<file path="config.mk">
export PLATFORM = asap7
export DESIGN_NAME = pid_update_scheduler
export DESIGN_NICKNAME = d
export VERILOG_FILES = /design/src/rtl/pid_update_scheduler.sv
export SDC_FILE = /design/constraint.sdc
export NUM_CORES = 1
export LEC_CHECK = 0
export BUFFER_PORTS_ARGS = -buffer_cell BUFx2_ASAP7_75t_R
export CORE_MARGIN = 0.75
export CORE_UTILIZATION = 43
export CORNER = WC
export CTS_BUF_LIST = BUFx4_ASAP7_75t_R
export DETAILED_ROUTE_END_ITERATION = 8
export PLACE_DENSITY = 0.65
export SYNTH_ARGS = -nofsm -noshare
export SYNTH_HDL_FRONTEND = slang
export SYNTH_SLANG_ARGS = --single-unit
</file>
<file path="constraint.sdc">
# times in ps, capacitances in fF
create_clock -name clk -period 1000 [get_ports clk]
set_input_delay 50 -clock clk [delete_from_list [all_inputs] [get_ports clk]]
set_output_delay 50 -clock clk [all_outputs]
set_load 1 [all_outputs]
</file>
<file path="src/rtl/pid_update_scheduler.sv">
// pid_update_scheduler
// Runs one BLDC control update per sample period: ADC sample, PID compute,
// then PWM duty load. A programmable prescaler produces the sample tick, a
// watchdog bounds the SAMPLE and COMPUTE handshakes, and sticky flags report
// overrun (tick while busy) and timeout (handshake never completed).
//
// Ports:
//   clk        system clock, everything on the rising edge
//   rst        synchronous reset, active-high
//   en         scheduler enable (gates tick generation only)
//   period     sample period minus 1, in clk cycles
//   adc_done   ADC result valid (pulse or level)
//   pid_done   PID output valid (pulse or level)
//   clr_flags  clears overrun and timeout (a same-cycle set wins)
//   adc_start  one-cycle ADC conversion request
//   pid_start  one-cycle PID compute request
//   pwm_load   one-cycle PWM duty load strobe
//   busy       high while the sequencer is not idle
//   overrun    sticky: tick arrived while busy
//   timeout    sticky: handshake watchdog expired
//   upd_cnt    completed updates, wraps 255 -> 0
module pid_update_scheduler #(
  parameter int DIV_W   = 16,
  parameter int TO_W    = 8,
  parameter int TIMEOUT = 200
) (
  input  logic             clk,
  input  logic             rst,
  input  logic             en,
  input  logic [DIV_W-1:0] period,
  input  logic             adc_done,
  input  logic             pid_done,
  input  logic             clr_flags,
  output logic             adc_start,
  output logic             pid_start,
  output logic             pwm_load,
  output logic             busy,
  output logic             overrun,
  output logic             timeout,
  output logic [7:0]       upd_cnt
);

  typedef enum logic [1:0] {
    ST_IDLE    = 2'd0,
    ST_SAMPLE  = 2'd1,
    ST_COMPUTE = 2'd2,
    ST_UPDATE  = 2'd3
  } state_t;

  // Last watchdog value a waiting state may reach before it is abandoned.
  localparam logic [TO_W-1:0] WD_LAST = TO_W'(TIMEOUT - 1);

  logic [DIV_W-1:0] cnt_r;
  logic [DIV_W-1:0] period_r;
  logic             tick_s;

  state_t           state_r;
  state_t           state_s;
  logic [TO_W-1:0]  wd_r;
  logic [TO_W-1:0]  wd_s;

  logic             adc_start_s;
  logic             pid_start_s;
  logic             pwm_load_s;
  logic             busy_s;
  logic             ovr_set_s;
  logic             to_set_s;
  logic             upd_inc_s;

  logic             adc_start_r;
  logic             pid_start_r;
  logic             pwm_load_r;
  logic             busy_r;
  logic             overrun_r;
  logic             timeout_r;
  logic [7:0]       upd_cnt_r;

  // The period is only sampled at a tick or while disabled, so a new value
  // never truncates or stretches the interval already running.
  assign tick_s = en && (cnt_r == period_r);

  // Prescaler: counts up to the latched period, then restarts.
  always_ff @(posedge clk) begin
    if (rst) begin
      cnt_r    <= {DIV_W{1'b0}};
      period_r <= {DIV_W{1'b0}};
    end else if (!en) begin
      cnt_r    <= {DIV_W{1'b0}};
      period_r <= period;
    end else if (tick_s) begin
      cnt_r    <= {DIV_W{1'b0}};
      period_r <= period;
    end else begin
      cnt_r    <= cnt_r + 1'b1;
      period_r <= period_r;
    end
  end

  // State, watchdog and all registered outputs.
  always_ff @(posedge clk) begin
    if (rst) begin
      state_r     <= ST_IDLE;
      wd_r        <= {TO_W{1'b0}};
      adc_start_r <= 1'b0;
      pid_start_r <= 1'b0;
      pwm_load_r  <= 1'b0;
      busy_r      <= 1'b0;
      overrun_r   <= 1'b0;
      timeout_r   <= 1'b0;
      upd_cnt_r   <= 8'd0;
    end else begin
      state_r     <= state_s;
      wd_r        <= wd_s;
      adc_start_r <= adc_start_s;
      pid_start_r <= pid_start_s;
      pwm_load_r  <= pwm_load_s;
      busy_r      <= busy_s;
      // Set has priority over clear so an event is never lost.
      if (ovr_set_s) begin
        overrun_r <= 1'b1;
      end else if (clr_flags) begin
        overrun_r <= 1'b0;
      end else begin
        overrun_r <= overrun_r;
      end
      if (to_set_s) begin
        timeout_r <= 1'b1;
      end else if (clr_flags) begin
        timeout_r <= 1'b0;
      end else begin
        timeout_r <= timeout_r;
      end
      if (upd_inc_s) begin
        upd_cnt_r <= upd_cnt_r + 8'd1;
      end else begin
        upd_cnt_r <= upd_cnt_r;
      end
    end
  end

  // Next state and watchdog; a done in the expiry cycle beats the timeout.
  always_comb begin
    state_s = state_r;
    wd_s    = wd_r;
    case (state_r)
      ST_IDLE: begin
        if (tick_s) begin
          state_s = ST_SAMPLE;
          wd_s    = {TO_W{1'b0}};
        end else begin
          state_s = ST_IDLE;
        end
      end
      ST_SAMPLE: begin
        if (adc_done) begin
          state_s = ST_COMPUTE;
          wd_s    = {TO_W{1'b0}};
        end else if (wd_r == WD_LAST) begin
          state_s = ST_IDLE;
          wd_s    = {TO_W{1'b0}};
        end else begin
          wd_s    = wd_r + 1'b1;
        end
      end
      ST_COMPUTE: begin
        if (pid_done) begin
          state_s = ST_UPDATE;
          wd_s    = {TO_W{1'b0}};
        end else if (wd_r == WD_LAST) begin
          state_s = ST_IDLE;
          wd_s    = {TO_W{1'b0}};
        end else begin
          wd_s    = wd_r + 1'b1;
        end
      end
      ST_UPDATE: begin
        state_s = ST_IDLE;
      end
      default: begin
        state_s = ST_IDLE;
        wd_s    = {TO_W{1'b0}};
      end
    endcase
  end

  // Next values of the registered outputs; strobes fire on state entry.
  always_comb begin
    adc_start_s = 1'b0;
    pid_start_s = 1'b0;
    pwm_load_s  = 1'b0;
    to_set_s    = 1'b0;
    upd_inc_s   = 1'b0;
    case (state_r)
      ST_IDLE: begin
        adc_start_s = tick_s;
      end
      ST_SAMPLE: begin
        pid_start_s = adc_done;
        to_set_s    = !adc_done && (wd_r == WD_LAST);
      end
      ST_COMPUTE: begin
        pwm_load_s  = pid_done;
        to_set_s    = !pid_done && (wd_r == WD_LAST);
      end
      ST_UPDATE: begin
        upd_inc_s   = 1'b1;
      end
      default: begin
        upd_inc_s   = 1'b0;
      end
    endcase
    // A tick that finds the sequencer busy is dropped and flagged.
    ovr_set_s = tick_s && (state_r != ST_IDLE);
    busy_s    = (state_s != ST_IDLE);
  end

  assign adc_start = adc_start_r;
  assign pid_start = pid_start_r;
  assign pwm_load  = pwm_load_r;
  assign busy      = busy_r;
  assign overrun   = overrun_r;
  assign timeout   = timeout_r;
  assign upd_cnt   = upd_cnt_r;

endmodule
</file>
## Word-level counts from Yosys, hierarchy flattened

Cells that the tools add are included.

- Register bits: 56
- Bits of input ports: 22

- Add/subtract/negate cells: 3
- Equal/unequal tests: 7
- Multiplexer cells: 17
- Bitwise logic cells: 4
- Reduce and logical (&&, ||, !) cells: 17

Operators with widths:

| cell | count |
|---|---|
| $mux 16 | 2 |
| $mux 8 | 4 |
| $pmux 8 s3 | 1 |
| $add 16x1->16 const B | 1 |
| $add 8x1->8 const B | 2 |
| $eq 16x16->1 | 1 |
| $eq 8x8->1 const B | 1 |
| $pmux 2 s4 | 1 |
| $reduce_bool 2->1 | 4 |
| $mux 2 | 3 |
| $reduce_or 2->1 | 3 |
| $mux 1 | 5 |
| $eq 2x2->1 const B | 2 |
| $logic_and 1x1->1 | 4 |
| $not 1->1 | 4 |
| $reduce_bool 3->1 | 1 |
| $reduce_or 3->1 | 1 |
| $eq 2x1->1 const B | 1 |
| $logic_not 1->1 | 2 |
| $logic_not 2->1 | 1 |
| $ne 2x1->1 const B | 1 |
| $ne 2x2->1 const B | 1 |
| $pmux 1 s2 | 1 |
| $reduce_and 2->1 | 1 |

## Longest topological paths before layout

Gate-level depths: netlist of the first run.

- Depth in word-level cells: 5
- Depth in mapped cells: 9
- Gate-level depth less buffers: 6

## Least setup slack after synthesis of the first run

No wires, ideal clock.

- Kind: reg2reg
- Start point: register cnt_r[7]
- End point: register period_r[3]
- Arrival time: 454.0 ps
- Required time: 972.4 ps
- Path slack: 518.4 ps
- Stages on the path, launching flop included: 10
- Path buffers: 3
- Period minus slack after synthesis: 481.6 ps
- Path through: DFFHQNx1 XOR2x2 OR3x1 OR5x1 OA31x2 BUFx6f BUFx6f NAND2x1 OA211x2 BUFx2

- Cells in the longest elaborated chain, start to end: 3

Ends and longest elaborated chain:

| what | RTL line | RTL |
|---|---|---|
| from (decl) | 53 | `logic [DIV_W-1:0] cnt_r;` |
| from (signal assigned) | 85 | `cnt_r <= {DIV_W{1'b0}};` |
| from (signal assigned) | 88 | `cnt_r <= {DIV_W{1'b0}};` |
| from (signal assigned) | 91 | `cnt_r <= {DIV_W{1'b0}};` |
| $eq 16x16->1 | 80 | `assign tick_s = en && (cnt_r == period_r);` |
| $logic_and 1x1->1 | 80 |  |
| $ne 2x1->1 (no line) | -- |  |
| to (signal assigned) | 86 | `period_r <= {DIV_W{1'b0}};` |
| to (signal assigned) | 89 | `period_r <= period;` |
| to (signal assigned) | 92 | `period_r <= period;` |
| to (decl) | 54 | `logic [DIV_W-1:0] period_r;` |

Every way passes these cells.
A chain may end at the register's enable or synchronous reset.

## Worst setup path after layout of the first run

- Start point: register cnt_r[7]
- End point: register cnt_r[15]

- Cells in the longest elaborated chain, start to end: 3

Ends and longest elaborated chain:

| what |
|---|
| parallel branches: the longest is 3 deep, another holds $add 16x1->16 |

Parallel ways; which one is timed is not known.

==> metrics, run 1 <==
Area growth syn-to-layout 6.84%; most frequent cells in the layout DFFHQNx1, INVx1, BUFx2, NAND2x1, AND3x1; total design power 87.9 uW; crit-path max cell delay 113 ps; Top FF cell, synth DFFHQNx1; GP Congestion 0.551; Synth Instances 325; Leak Pwr 0.541 uW; M2 Wirelength 283 um; fraction of layout cells with a size suffix above 1 33.3%; placed wire-length estimate 474 um; commonest non-fill, non-tap cell in the layout DFFHQNx1; crit end category register; Worst EP arrival 616 ps; Final Hold Viols 0; IO buf count 35; die area 127 sq um; post-synth net total 347; die width 11.3 um; diode count 0; ys async rst share 0%; Syn. warnings 1; worst slew pin tran 227 ps; drt drc 0; DR WL M4 36 um; distinct cell type count after synthesis 29; CP max stage cell OA31x2; first-pass GRT wire length 1100 um; final setup violating endpoints 0; die height 11.3 um; CTS tree done; Nets 358; drt first-iter violations 97; DP Cell Count 396; Setup TNS 0 ps; status finished clean; number of buffers and inverters on the critical path 0; startpoint types register; Pwr Density 2010 mW/mm^2; post-DR wirelength/cell 1.63 um; DRT Wirelength 663 um; total gr overflow 0; Max VDD drop 0.000596 V; post-route minimum period 530 ps; register area share after synthesis 39.9%; fin crit share 53.0%; skew final 6.09 ps; Post-Syn Area 40.9 sq um; Max Freq 1.89 GHz; Max Cap Viol 0; post-synthesis register bit count 56; Worst-Skew Late Latency 85 ps; Critical Path Fanout Max 37; vias 2639; CP Cell Sequence XOR2x2 > OR3x1 > OR5x1 > OA31x2 > AND2x2 > AND2x2; CP delay by family, top simple AND/OR/NAND/NOR gates; RSZ-0062 raised after global routing no; vias in the first global route 2558; GRT Total Usage 6.58%; CP most frequent cell AND2x2; Clock transition at path regs 45 ps; Initial Utilization 44.5%; hold crit path type primary input to register; TritonCTS sink count 56; max_slew headroom 29.1%; synthesized area per cell 0.126 sq um; core area 91.9 sq um; CTS buffer count 5; row count 35; largest net degree at the start of global routing 45; required time of the critical path 1086 ps; Final ANT Viol Nets 0; drt pass-1 iters 3; DR vias/cell 6.50; crit path kind register to register; root buf cell BUFx4; Clock H-tree levels 2; io pins 36; post-CTS sizing 0; M3 wire len 323 um; Post-Layout Cell Count 406; maximum root-to-sink buffer count 2; fin. max-slew vios 0
[power by group]
part	internal [uW]	switching, uW
Combinational	5.13	3.90
Sequential	53.2	1.45
Clock	7.77	15.9
Total	66.1	21.3
[sequential cells by signal, summed over array words and instances (netlist names)]
| signal | count |
|---|---|
| period_r | 16 |
| busy | 1 |
| pid_start | 1 |
| wd_r | 8 |
| upd_cnt | 8 |
| cnt_r | 16 |
| state_r | 2 |
| pwm_load | 1 |
| overrun | 1 |
| timeout | 1 |
| adc_start | 1 |
[repair_timing]
action                                 in CTS  in global routing
hold buffers                                3                  0
endpoints found under the hold margin       4                  0
setup buffers                               0                  0
[path summary, 6_finish.rpt]
check	start	endpoint	slack, ps	cells after the start
max	cnt_r[7]	cnt_r[15]	470	6
max reg2reg	cnt_r[7]	cnt_r[15]	470	6
min	period[12]	period_r[12]	9	2
min reg2reg	upd_cnt[2]	upd_cnt[2]	103	2
[per-stage QoR]
stage | area [sq um] | util [%] | worst slack [ps] | hold slack, ps
global route | 43.7 | 47.6 | 452 | 3.10
detailed placement | 42.8 | 46.6 | 475 | 86.6
CTS | 43.7 | 47.6 | 470 | 7.39
global placement | 42.8 | 46.6 | 480 | 86.9
finish | 43.7 | 47.6 | 470 | 8.51
floorplan | 40.9 | - | 518 | 55.3
[metal layers]
metal  GRT usage [%]  vias to the layer above  share of wire [%]
M1                 -                     1102                  -
M2              15.2                     1424                 43
M3              13.2                       85                 49
M4              1.97                       28                5.4
M5              1.68                        0                3.0
M6                 0                        0                  0
M7                 0                        -                  0
[area by class of cell]
class	instances	area [sq um]
clock inverters	2	0.146
repair buffers	38	2.77
fillers	467	48.2
inverters	40	1.76
clock buffers	5	0.510
well taps	70	2.04
flip-flops and latches	56	16.3
multi-input cells	195	20.1
[cells by family (layout without fill, tap and decap cells)]
group	Yosys count	count (layout)	share of synthesized area [%]
simple gates	127	127	27.9
buf+inv	74	85	10.8
flops	56	56	39.9
xor+xnor	13	13	5.13
compound gates	55	55	16.2
[cell usage after synthesis (2+ instances only)]
| cell type | n | area [sq um] |
|---|---|---|
| AND2x2 | 16 | 1.40 |
| AND3x1 | 26 | 2.27 |
| AND4x1 | 4 | 0.408 |
| AO21x1 | 10 | 0.875 |
| AO221x1 | 5 | 0.729 |
| AO32x1 | 4 | 0.467 |
| BUFx2 | 28 | 2.04 |
| BUFx3 | 4 | 0.350 |
| BUFx6f | 2 | 0.292 |
| DFFHQNx1 | 56 | 16.3 |
| INVx1 | 40 | 1.75 |
| NAND2x1 | 34 | 2.97 |
| NOR2x1 | 6 | 0.525 |
| OA211x2 | 20 | 2.33 |
| OA21x2 | 3 | 0.306 |
| OAI21x1 | 4 | 0.467 |
| OAI22x1 | 4 | 0.583 |
| OR2x2 | 12 | 1.05 |
| OR3x1 | 17 | 1.49 |
| OR4x1 | 8 | 0.816 |
| OR5x1 | 4 | 0.467 |
| XNOR2x2 | 3 | 0.481 |
| XOR2x2 | 9 | 1.44 |
[worst register-to-register path, stage by stage, from the launching register on]
cell,delay (ps)
DFFHQNx1,109
XOR2x2,57
OR3x1,44
OR5x1,74
OA31x2,113
AND2x2,91
AND2x2,45
Power figures use the tool's default switching activity.
==> run 2, diff against run 1 <==
- clock period: 1000 -> 530 ps (I/O delays scaled with it)
==> run 2 against run 1 <==
Maximum frequency grew 7.9%. Combinational power grew 120%. Register-to-register slack lost 430 ps. Sequential power grew 88%. Worst hold slack lost 1.5 ps. Routed wire length grew 4.2%. Critical endpoint unchanged. Largest power group unchanged.
==> metrics, run 2 (synthesis gave the netlist of run 1 again) <==
fillers 490 (+4.9%); Final Core Density 50.0% (+2.5 points); Clock transition at path regs 49 ps (+4 ps); sw frac 24.8% (+0.62 points); largest net degree at the start of global routing 37 (-18%); Critical Path Fanout Max 5 (-86%); maximum root-to-sink buffer count 2 (unchanged); core area 91.9 sq um (unchanged); placed wire-length estimate 491 um (+3.5%); DR WL M4 33 um (-8.3%); vias 2755 (+4.4%); footprint of the multi-input gates 20.1 sq um (unchanged); first-pass GRT wire length 1140 um (+3.4%); Worst EP arrival 559 ps (-56 ps); die width 11.3 um (unchanged); root buf cell BUFx4; max_slew headroom 45.4% (+16 points); required time of the critical path 598 ps (-488 ps); Crit. Startpoint cnt_r[4]; Final Cell Area 46.0 sq um (+5.2%); Final ANT Viol Nets 0 (unchanged); Reg power frac 60.6% (-1.7 points); DP Cell Count 404 (+2.0%); Final Hold Viols 0 (unchanged); status finished clean; Max VDD drop 0.00163 V (+170%); commonest non-fill, non-tap cell in the layout BUFx2; drt pass-1 iters 3 (unchanged); most frequent cells in the layout BUFx2, DFFHQNx1, INVx1, NAND2x1, AND3x1; Pwr Density 3700 mW/mm^2 (+84%); skew final 8.39 ps (+2.30 ps); crit end category register; hold_sp period[11]; DR vias/cell 6.33 (-2.6%); drt first-iter violations 57 (-41%); total gr overflow 0 (unchanged); CTS buffer count 5 (unchanged); GRT Total Usage 6.97% (+0.39 points); Int Power 127 uW (+93%); TritonCTS sink count 56 (unchanged); Clock Power Share 27.5% (+0.5 points); diode count 0 (unchanged); Worst-Skew Late Latency 88 ps (+3 ps); Initial Utilization 44.5% (unchanged); CTS tree done; vias in the first global route 2675 (+4.6%); io pins 36 (unchanged); fin. max-slew vios 0 (unchanged); Reg area 16.3 sq um (unchanged); die area 127 sq um (unchanged); fraction of layout cells with a size suffix above 1 38.6% (+5.3 points); Leak Pwr 0.575 uW (+6.2%); final setup violating endpoints 0 (unchanged); R2R Path Start cnt_r[4]; row count 35 (unchanged); Max Freq 2.03 GHz (+7.9%); Nets 386 (+7.8%); GP Congestion 0.537 (-2.5%); IO buf count 35 (unchanged); RSZ-0062 raised after global routing no; drt drc 0 (unchanged); Top Registers cnt_r x16, period_r x16; hold crit path type primary input to register; startpoint types register; Setup TNS 0 ps (unchanged); M3 wire len 353 um (+9.3%); Post-Layout Cell Count 435 (+7.1%); Placed Instance Area 43.6 sq um (+1.7%); Switch Pwr 42.2 uW (+98%); Clock H-tree levels 2 (unchanged); fin crit share 92.7% (+40 points); post-DR wirelength/cell 1.59 um (-2.7%); worst slew pin tran 175 ps (-52.3 ps); Hold Slack 6.98 ps (-1.53 ps); M2 Wirelength 283 um (unchanged); Logic pwr share 12.0% (+1.3 points); DRT Wirelength 691 um (+4.2%); post-route minimum period 492 ps (-38.8 ps); die height 11.3 um (unchanged); Area growth syn-to-layout 12.4%; Max Cap Viol 0 (unchanged); crit path kind register to register
-- run 2: timing repair --
item | in CTS | in global routing
setup buffers | 0 | 0
gates resized for setup | 0 | 0
hold buffers | 23 | 0
endpoints found under the hold margin | 23 | 0
-- run 2: path summary, 6_finish.rpt --
kind | endpoint | slack, ps | depth (start not counted)
max | cnt_r[15] | 38 | 6
min | period_r[11] | 7 | 3
max reg2reg | cnt_r[15] | 38 | 6
min reg2reg | cnt_r[12] | 102 | 2
-- run 2: final cells by class --
cell class | count | area share, %
Clock buffer | 5 | 1.11
Clock inverter | 3 | 0.476
Inverter | 40 | 3.84
Multi-Input combinational cell | 195 | 43.8
Sequential cell | 56 | 35.5
Tap cell | 70 | 4.44
Timing Repair Buffer | 66 | 10.8
-- run 2: power by group through the flow --
| stage | combinational (uW) | sequential, uW | clock, uW |
|---|---|---|---|
| finish | 20.4 | 103 | 46.7 |
| global route | 21.5 | 103 | 49.8 |
| CTS | 20.4 | 103 | 47.4 |
| detailed placement | 18.1 | 107 | 0 |
| global placement | 18.0 | 107 | 0 |
| floorplan | 16.7 | 107 | 0 |
-- run 2: stage by stage --
| step | worst slack (ps) | power (uW) |
|---|---|---|
| 2_1_floorplan | 48.4 | 124 |
| 3_3_place_gp | 46.8 | 125 |
| 3_5_place_dp | 42.8 | 125 |
| 4_1_cts | 38.2 | 171 |
| 5_1_grt | 26.8 | 174 |
| 6_report | 38.5 | 170 |
-- run 2: routing by layer --
metal	global-route usage, %	part of all wire (%)	vias up
M1	-	-	1159
M4	2.00	4.8	26
M5	2.05	3.0	0
M7	0	0	-
M3	14.7	51	91
M2	15.0	41	1479
M6	0	0	0
-- run 2: worst max-delay path, cell delays in order, from the launching register on --
cell and delay, ps:
DFFHQNx1 104, OR5x1 102, OR4x1 86, OR3x1 68
OR3x1 60, XNOR2x1 21, AND2x2 31
==> run 3, diff against run 2 <==
- CELL_PAD_IN_SITES_DETAIL_PLACEMENT: unset -> 0
- CELL_PAD_IN_SITES_GLOBAL_PLACEMENT: unset -> 1
- PLACE_DENSITY: 0.65 -> 0.79
==> run 3 against run 2 <==
Flip-flop and latch count did not move. Worst hold slack better by 1.7 ps. Register-to-register slack lost 3 ps. Total power is 0.16% higher. First-iteration DRC count fell by 12%. Routed wire length is 1.0% lower. Final area decreased by 0.32%. Maximum frequency decreased by 0.63%.
==> metrics, run 3 (synthesis gave the netlist of run 1 again) <==
skew final 7.04 ps (-1.36 ps); die area 127 sq um (unchanged); max_slew headroom 34.5% (-11 points); Clock H-tree levels 2 (unchanged); Pwr Density 3720 mW/mm^2 (+0.48%); Worst-Skew Late Latency 87 ps (about the same); vias 2801 (+1.7%); root buf cell BUFx4; IO buf count 35 (unchanged); Worst EP arrival 561 ps (+2 ps); fraction of layout cells with a size suffix above 1 38.3% (-0.34 points); Final Core Density 49.9% (-0.16 points); fillers 508 (+3.7%); io pins 36 (unchanged); Area growth syn-to-layout 12.0%; r2r worst-path depth 6 (unchanged); drt first-iter violations 50 (-12%); die height 11.3 um (unchanged); sw frac 25.1% (+0.27 points); required time of the critical path 597 ps (about the same); worst r2r dst cnt_r[15]; setup ws final 35.3 ps (-3.13 ps); Clock Power Share 27.7% (+0.2 points); GP Congestion 0.551 (+2.6%); die width 11.3 um (unchanged); CP max stage cell DFFHQNx1; Final Hold Viols 0 (unchanged); hold crit path type primary input to register; Critical Path Fanout Max 6 (+1); Clock transition at path regs 49 ps (about the same); crit end category register; hold depth 4 (+1); vias in the first global route 2705 (+1.1%); most frequent cells in the layout BUFx2, DFFHQNx1, INVx1, NAND2x1, AND3x1; Reg power frac 60.5% (about the same); Post-CTS Hold Fix Bufs 23 (unchanged); drt pass-1 iters 4 (+1); status finished clean; crit path kind register to register; Max Cap Viol 0 (unchanged); final setup violating endpoints 0 (unchanged); Reg area 16.3 sq um (unchanged); Initial Utilization 44.5% (unchanged); postcts setup bufs 0 (unchanged); CTS buffer count 5 (unchanged); CP Cell Sequence OR5x1 > OR4x1 > OR3x1 > OR3x1 > XNOR2x1 > AND2x2; post-CTS sizing 0 (unchanged); placed wire-length estimate 481 um (-2.0%); Int Power 127 uW (-0.19%); drt drc 0 (unchanged); Final ANT Viol Nets 0 (unchanged); Setup TNS 0 ps (unchanged); Leak Pwr 0.573 uW (-0.35%); hold_sp rst; worst slew pin tran 210 ps (+35.0 ps); footprint of the multi-input gates 20.1 sq um (unchanged); Top Registers cnt_r x16, period_r x16; first-pass GRT wire length 1150 um (+1.3%); total gr overflow 0 (unchanged); RSZ-0062 raised after global routing no; TritonCTS sink count 56 (unchanged); Max VDD drop 0.00120 V (-27%); crit-path max cell delay 114 ps (+10 ps); post-route minimum period 495 ps (+3.13 ps); GRT Total Usage 6.89% (-0.082 points); DR vias/cell 6.47 (+2.1%); Max Freq 2.02 GHz (-0.63%); CTS tree done; Reg2Reg Setup Slack 35 ps (-3 ps); fin. max-slew vios 0 (unchanged); Nets 384 (-0.52%); maximum root-to-sink buffer count 2 (unchanged); commonest non-fill, non-tap cell in the layout BUFx2; diode count 0 (unchanged); fin crit share 93.3% (+0.59 points); post-DR wirelength/cell 1.58 um (-0.56%); startpoint types register; Switch Pwr 42.7 uW (+1.2%); largest net degree at the start of global routing 45 (+22%); Logic pwr share 11.8% (-0.2 points); Worst Hold Endpoint adc_start; Setup WS pre-CTS 40.9 ps (-1.96 ps); DRT Wirelength 684 um (-1.0%); row count 35 (unchanged); core area 91.9 sq um (unchanged); R2R Path Start cnt_r[0]; CP most frequent cell OR3x1
[run 3: worst max path at each step]
stage / cells past startpoint / startpoint / to / slack (ps)
after global placement: 6 / cnt_r[0] / cnt_r[15] / 42
after CTS: 6 / cnt_r[0] / cnt_r[15] / 35
after detailed placement: 6 / cnt_r[0] / cnt_r[15] / 41
final: 6 / cnt_r[0] / cnt_r[15] / 35
after global routing: 6 / cnt_r[0] / cnt_r[15] / 21
after floorplan: 9 / cnt_r[7] / period_r[3] / 48
[run 3: final cells by class]
class	instances	area share, %
clock inverters	3	0.477
well taps	70	4.46
inverters	40	3.85
multi-input cells	195	44.0
clock buffers	5	1.11
flip-flops and latches	56	35.6
repair buffers	64	10.5
[run 3: metal layers]
layer / part of all wire (%) / up-vias / global-route usage (%) / routed length, um
M7: 0 / - / 0 / 0
M6: 0 / 0 / 0 / 0
M5: 2.8 / 0 / 1.85 / 19
M4: 5.6 / 35 / 1.68 / 38
M3: 49 / 115 / 14.3 / 337
M2: 42 / 1496 / 15.6 / 288
M1: - / 1155 / - / -
[run 3: through the flow]
stage / cell area (sq um) / power (uW) / std cells / hold WS, ps
after global placement: 43.4 / 125 / 402 / 63.3
after global routing: 45.8 / 175 / 433 / 5.93
after detailed placement: 43.4 / 125 / 402 / 63.0
final: 45.8 / 170 / 433 / 8.63
after floorplan: 40.9 / 124 / 325 / 31.8
after CTS: 45.8 / 171 / 433 / 8.15
[run 3: worst max-delay path: cells and delay by family, from the launching register on]
| kind | cells | cell delay (ps) |
|---|---|---|
| and+or+nand+nor | 5 | 340 |
| DFF | 1 | 114 |
| xor gates and xnor gates | 1 | 20 |
[run 3: power groups by stage]
stage	Clock, uW	Combinational [uW]	Sequential, uW
3_3_place_gp	0	17.7	107
3_5_place_dp	0	17.7	107
2_1_floorplan	0	16.7	107
6_report	47.2	20.0	103
5_1_grt	50.2	21.1	103
4_1_cts	47.8	20.0	103
